`config.mk`:
```
export PLATFORM = asap7
export DESIGN_NAME = reg_file
export DESIGN_NICKNAME = d
export VERILOG_FILES = /design/src/rtl/reg_file_pkg.sv /design/src/rtl/reg_file_read_port.sv /design/src/rtl/reg_file.sv
export SDC_FILE = /design/constraint.sdc
export NUM_CORES = 2
export LEC_CHECK = 0
export ABC_AREA = 1
export CAP_MARGIN = 20
export CORE_ASPECT_RATIO = 0.5
export CORE_MARGIN = 1
export CORE_UTILIZATION = 39
export CORNER = TC
export DETAILED_ROUTE_END_ITERATION = 7
export DONT_BUFFER_PORTS = 1
export PLACE_DENSITY_LB_ADDON = 0.08
export SYNTH_ARGS = -nofsm -noshare
export SYNTH_HDL_FRONTEND = slang
export SYNTH_SLANG_ARGS = --single-unit
```
`constraint.sdc`:
```
# times in ps, capacitances in fF
create_clock -name clk -period 240 [get_ports clk]
set_input_delay 0 -clock clk [delete_from_list [all_inputs] [get_ports clk]]
set_output_delay 0 -clock clk [all_outputs]
set_load 5 [all_outputs]
```
`src/rtl/reg_file_pkg.sv`:
```
// rtl/reg_file_pkg.sv - shared register-file widths and the x0 index
// Purpose: widths used by the register file, ALU and decoder, plus the x0 index.
// Ports: none (package).
package reg_file_pkg;

  localparam int RF_DATA_W = 32;
  localparam int RF_ADDR_W = 5;
  localparam int WR_CNT_W  = 16;

  // Index of the hard-wired zero register.
  localparam logic [RF_ADDR_W-1:0] REG_ZERO = '0;

  // True when an index names a real (writable) register rather than x0.
  function automatic logic is_real_reg(input logic [RF_ADDR_W-1:0] idx);
    return idx != REG_ZERO;
  endfunction

endpackage

```
`src/rtl/reg_file_read_port.sv`:
```
// rtl/reg_file_read_port.sv - one combinational read port with x0 masking and write bypass
// Purpose: selects the value seen by one ALU operand.
// Ports:
//   addr     in  read index
//   we       in  write enable of the writeback port
//   rd_addr  in  writeback index
//   rd_data  in  writeback value
//   stored   in  value currently held in regs[addr]
//   data     out operand value
module rf_read_port
  import reg_file_pkg::*;
#(
  parameter int DATA_W = RF_DATA_W,
  parameter int ADDR_W = RF_ADDR_W,
  parameter bit BYPASS = 1'b1
) (
  input  logic [ADDR_W-1:0] addr,
  input  logic              we,
  input  logic [ADDR_W-1:0] rd_addr,
  input  logic [DATA_W-1:0] rd_data,
  input  logic [DATA_W-1:0] stored,
  output logic [DATA_W-1:0] data
);

  always_comb begin
    data = stored;
    if (addr == '0) begin
      // x0 wins over the bypass, so a dropped write to x0 is never forwarded.
      data = '0;
    end else if (BYPASS && we && (rd_addr == addr)) begin
      // Write-first: the writeback in flight this cycle reaches the ALU without a stall.
      data = rd_data;
    end
  end

endmodule

```
`src/rtl/reg_file.sv`:
```
// rtl/reg_file.sv - 32x32 integer register file, two bypassed read ports, one write port
// Purpose: operand source for the ALU; x0 reads as zero; same-cycle writeback forwarding.
// Ports:
//   clk, rstn            clock, asynchronous active-low reset
//   rs1_addr / rs1_data  read port 1 (ALU operand a)
//   rs2_addr / rs2_data  read port 2 (ALU operand b)
//   we, rd_addr, rd_data writeback port
//   dbg_addr / dbg_data  debug read of stored value (never bypassed)
//   wr_count             committed writes excluding x0, wraps at 2**16
module reg_file
  import reg_file_pkg::*;
#(
  parameter int DATA_W = RF_DATA_W,
  parameter int ADDR_W = RF_ADDR_W,
  parameter bit BYPASS = 1'b1
) (
  input  logic                clk,
  input  logic                rstn,
  input  logic [ADDR_W-1:0]   rs1_addr,
  output logic [DATA_W-1:0]   rs1_data,
  input  logic [ADDR_W-1:0]   rs2_addr,
  output logic [DATA_W-1:0]   rs2_data,
  input  logic                we,
  input  logic [ADDR_W-1:0]   rd_addr,
  input  logic [DATA_W-1:0]   rd_data,
  input  logic [ADDR_W-1:0]   dbg_addr,
  output logic [DATA_W-1:0]   dbg_data,
  output logic [WR_CNT_W-1:0] wr_count
);

  localparam int DEPTH = 2 ** ADDR_W;

  logic [DATA_W-1:0] regs [DEPTH];
  logic              wr_commit;

  // A write to x0 is dropped entirely: no storage update, no count.
  assign wr_commit = we && (rd_addr != '0);

  always_ff @(posedge clk or negedge rstn) begin
    if (!rstn) begin
      for (int i = 0; i < DEPTH; i++) begin
        regs[i] <= '0;
      end
      wr_count <= '0;
    end else if (wr_commit) begin
      regs[rd_addr] <= rd_data;
      wr_count      <= wr_count + 1'b1;
    end
  end

  rf_read_port #(
    .DATA_W (DATA_W),
    .ADDR_W (ADDR_W),
    .BYPASS (BYPASS)
  ) u_rs1 (
    .addr    (rs1_addr),
    .we      (we),
    .rd_addr (rd_addr),
    .rd_data (rd_data),
    .stored  (regs[rs1_addr]),
    .data    (rs1_data)
  );

  rf_read_port #(
    .DATA_W (DATA_W),
    .ADDR_W (ADDR_W),
    .BYPASS (BYPASS)
  ) u_rs2 (
    .addr    (rs2_addr),
    .we      (we),
    .rd_addr (rd_addr),
    .rd_data (rd_data),
    .stored  (regs[rs2_addr]),
    .data    (rs2_data)
  );

  assign dbg_data = (dbg_addr == '0) ? '0 : regs[dbg_addr];

endmodule

```
==> impl_metrics.json <==
{
  "critPathSlowestCell": "BUFx24",
  "nets": 11764,
  "fin_crit_sh_pct": 196,
  "syn_area_per_cell_um2": 0.124,
  "ys_async_sr_fraction_pct": 100,
  "cts-root-buf": "BUFx16f",
  "layout_setup_ws_ps": -231,
  "relSlewSlack_pct": -35.8,
  "netlist_top_cells_count": "1365 x NOR2x1, 1355 x AO21x1, 1045 x NAND2x1",
  "drive_above_1_share_pct": 26.8,
  "tightestPinTransition_ps": 434,
  "grtUsageTotal_pct": 17.2,
  "gp_congestion": 0.609,
  "overflow": 0,
  "stdcell_area_um2": 1440,
  "path_clk_slew_ps": 17,
  "synth_flop_cell": "DFFASRHQNx1",
  "core_um2": 3090,
  "ff_latch_area_um2": 382,
  "finalMaxSlewViolations": 112,
  "netlist_area_um2": 1220,
  "cp_data_required_time_ps": 240,
  "yosysWarnings": 1,
  "place_hpwl_mm": 33.0,
  "grt_pass1_wl_mm": 66.4,
  "clock_skew_ps": 5.70,
  "pre_cts_ws_ps": -190,
  "crit_path_start_kind": "input port",
  "hold_violations": 0,
  "hold_ws_ps": 22.1,
  "viasPerCell": 8.85,
  "synth_top_area_share_pct": 31.4,
  "seq_area_frac_synth_pct": 31.4,
  "min_path_type": "in -> async",
  "max_freq_ghz": 2.12,
  "diodes": 0,
  "io_pins": 167,
  "setup_viol": 408,
  "rsz0062_at_grt": "true",
  "start_util_pct": 39.3,
  "violations": "slew limit, setup timing",
  "clk_latency_ps": 112,
  "drtPass1Iterations": 5,
  "p_leak_nw": 1120,
  "routed_wl_mm": 50.9,
  "wl_per_cell_um": 4.15,
  "crit_path_frequent_cell": "AOI21x1",
  "max_cap_violations": 0,
  "outcome": "complete, but fails checks",
  "total_power_w": 0.0186,
  "ant_nets": 0,
  "clkSinkCount": 1008,
  "grt_pass1_vias": 85937,
  "drc_errors": 0,
  "yosysMostFrequentCell": "NOR2x1",
  "placed_area_um2": 1340,
  "peakVddDrop_v": 0.0118,
  "ys_ff_latch": 1008,
  "syn_inst": 9763,
  "cts_tree": "built",
  "fp-row-count": 145,
  "synth_top_area_cell": "DFFASRHQNx1",
  "fillers": 17036,
  "cts_buffers": 56,
  "die-height_um": 41.5,
  "crit_type": "in -> out",
  "arrival_ps": 471,
  "grt_max_degree": 197,
  "drtIter0Drc": 2100,
  "cp_cell_sequence": "BUFx24, AO21x1, AOI21x1, OAI21x1, NAND2x1, AOI21x1, AOI21x1, BUFx6f",
  "fin_crit_ps": 471,
  "cts_buffer_depth": 3,
  "synth_area_leaders": "DFFASRHQNx1 31%, NOR2x1 9.8%, AO21x1 9.8%",
  "die_area_um2": 3360,
  "cpPeakStageDelay_ps": 102,
  "worst_setup_path_end_kind": "output pin",
  "yosysUniqueCellTypes": 35,
  "vias": 108597,
  "multi_input_area_um2": 730,
  "htreeDepth": 2,
  "cellPowerDensity_nw_per_um2": 12900,
  "area_growth_pct": 18.9,
  "die_w_um": 80.9,
  "port_buffers": 0,
  "cp_max_fo": 106
}
[cell usage in the layout (no fill, tap or decap), types with 87 or more instances in the layout]
cell         instances
AOI21x1            928
BUFx24              87
AOI211x1           293
BUFx2              352
TIEHIx1           1008
INVx1              618
OAI21x1            856
NOR2x1            1347
OA21x2             797
DFFASRHQNx1       1008
BUFx3              874
NAND2x1           1026
BUFx6f             420
AO21x1            1355
AND2x2             293
[per-stage QoR]
step	instances	utilization (%)	TNS, ps
after floorplan	10770	-	-4.67
after global placement	11546	43.3	-43576
after detailed placement	11546	43.3	-38902
after CTS	12118	45.7	-42663
after global routing	12264	46.8	-19349
final	12264	46.8	-18259
[area by class of cell]
class	instances	share of cell area [%]
Tap cell	510	1.03
Tie cell	1008	3.05
Timing Repair Buffer	1806	14.6
Clock buffer	77	1.93
Multi-Input combinational cell	7174	50.6
Clock inverter	26	0.262
Sequential cell	1008	26.5
Inverter	655	2.11
[registers in the layout, indices dropped and copies added, names as in the netlist]
| name | cells |
|---|---|
| regs | 992 |
| wr_count | 16 |
[worst max-delay path: cells and delay by family]
kind | cells | cell delay, ps
buffers and inverters | 2 | 136
AOI/OAI and AO/OA | 5 | 128
and+or+nand+nor | 1 | 16
[what timing repair did]
action	4_1_cts	5_1_grt
endpoints found under the setup margin	121	900
hold buffers	359	1
setup buffers	105	85
gates cloned	6	53
pin swaps	280	149
hold endpoints to repair	1228	28
[power by group]
part,leakage (nW),switching [W],internal [W]
clock,47.8,0.00210,0.00265
sequential,177,0.00103,0.00544
combinational,898,0.00392,0.00350
[routing by layer]
layer / global-route usage [%] / share of wire (%) / routed length [um]
M2: 42.4 / 37 / 19100
M3: 33.5 / 46 / 23400
M4: 6.38 / 15 / 7500
M5: 2.09 / 1.9 / 971
M6: 0 / 0.0020 / 1
M7: 0 / 0 / 0
[cell families (layout without fill, tap and decap cells)]
logic type | Yosys count | after routing | share of synthesized area, %
compound gates | 4247 | 4247 | 38.0
flops | 1008 | 1008 | 31.4
simple gates | 2905 | 2905 | 21.5
other cells | 1 | 1008 | 0.00360
buf+inv | 1580 | 2564 | 8.69
xor+xnor | 22 | 22 | 0.290
[path summary, 6_finish.rpt]
| check | startpoint | end | slack (ps) | depth (start not counted) |
|---|---|---|---|---|
| worst min register to register | wr_count[4] | wr_count[4] | 66 | 1 |
| max in group asynchronous | rstn | regs[184] | -29 | 11 |
| worst min-delay path | rstn | regs[320] | 22 | 7 |
| worst max-delay path | rs1_addr[0] | rs1_data[13] | -231 | 8 |
| worst max register to register | wr_count[1] | wr_count[14] | -9 | 8 |
| min in group clk | rd_data[20] | regs[308] | 26 | 7 |
(Power assumes the default switching activity.)
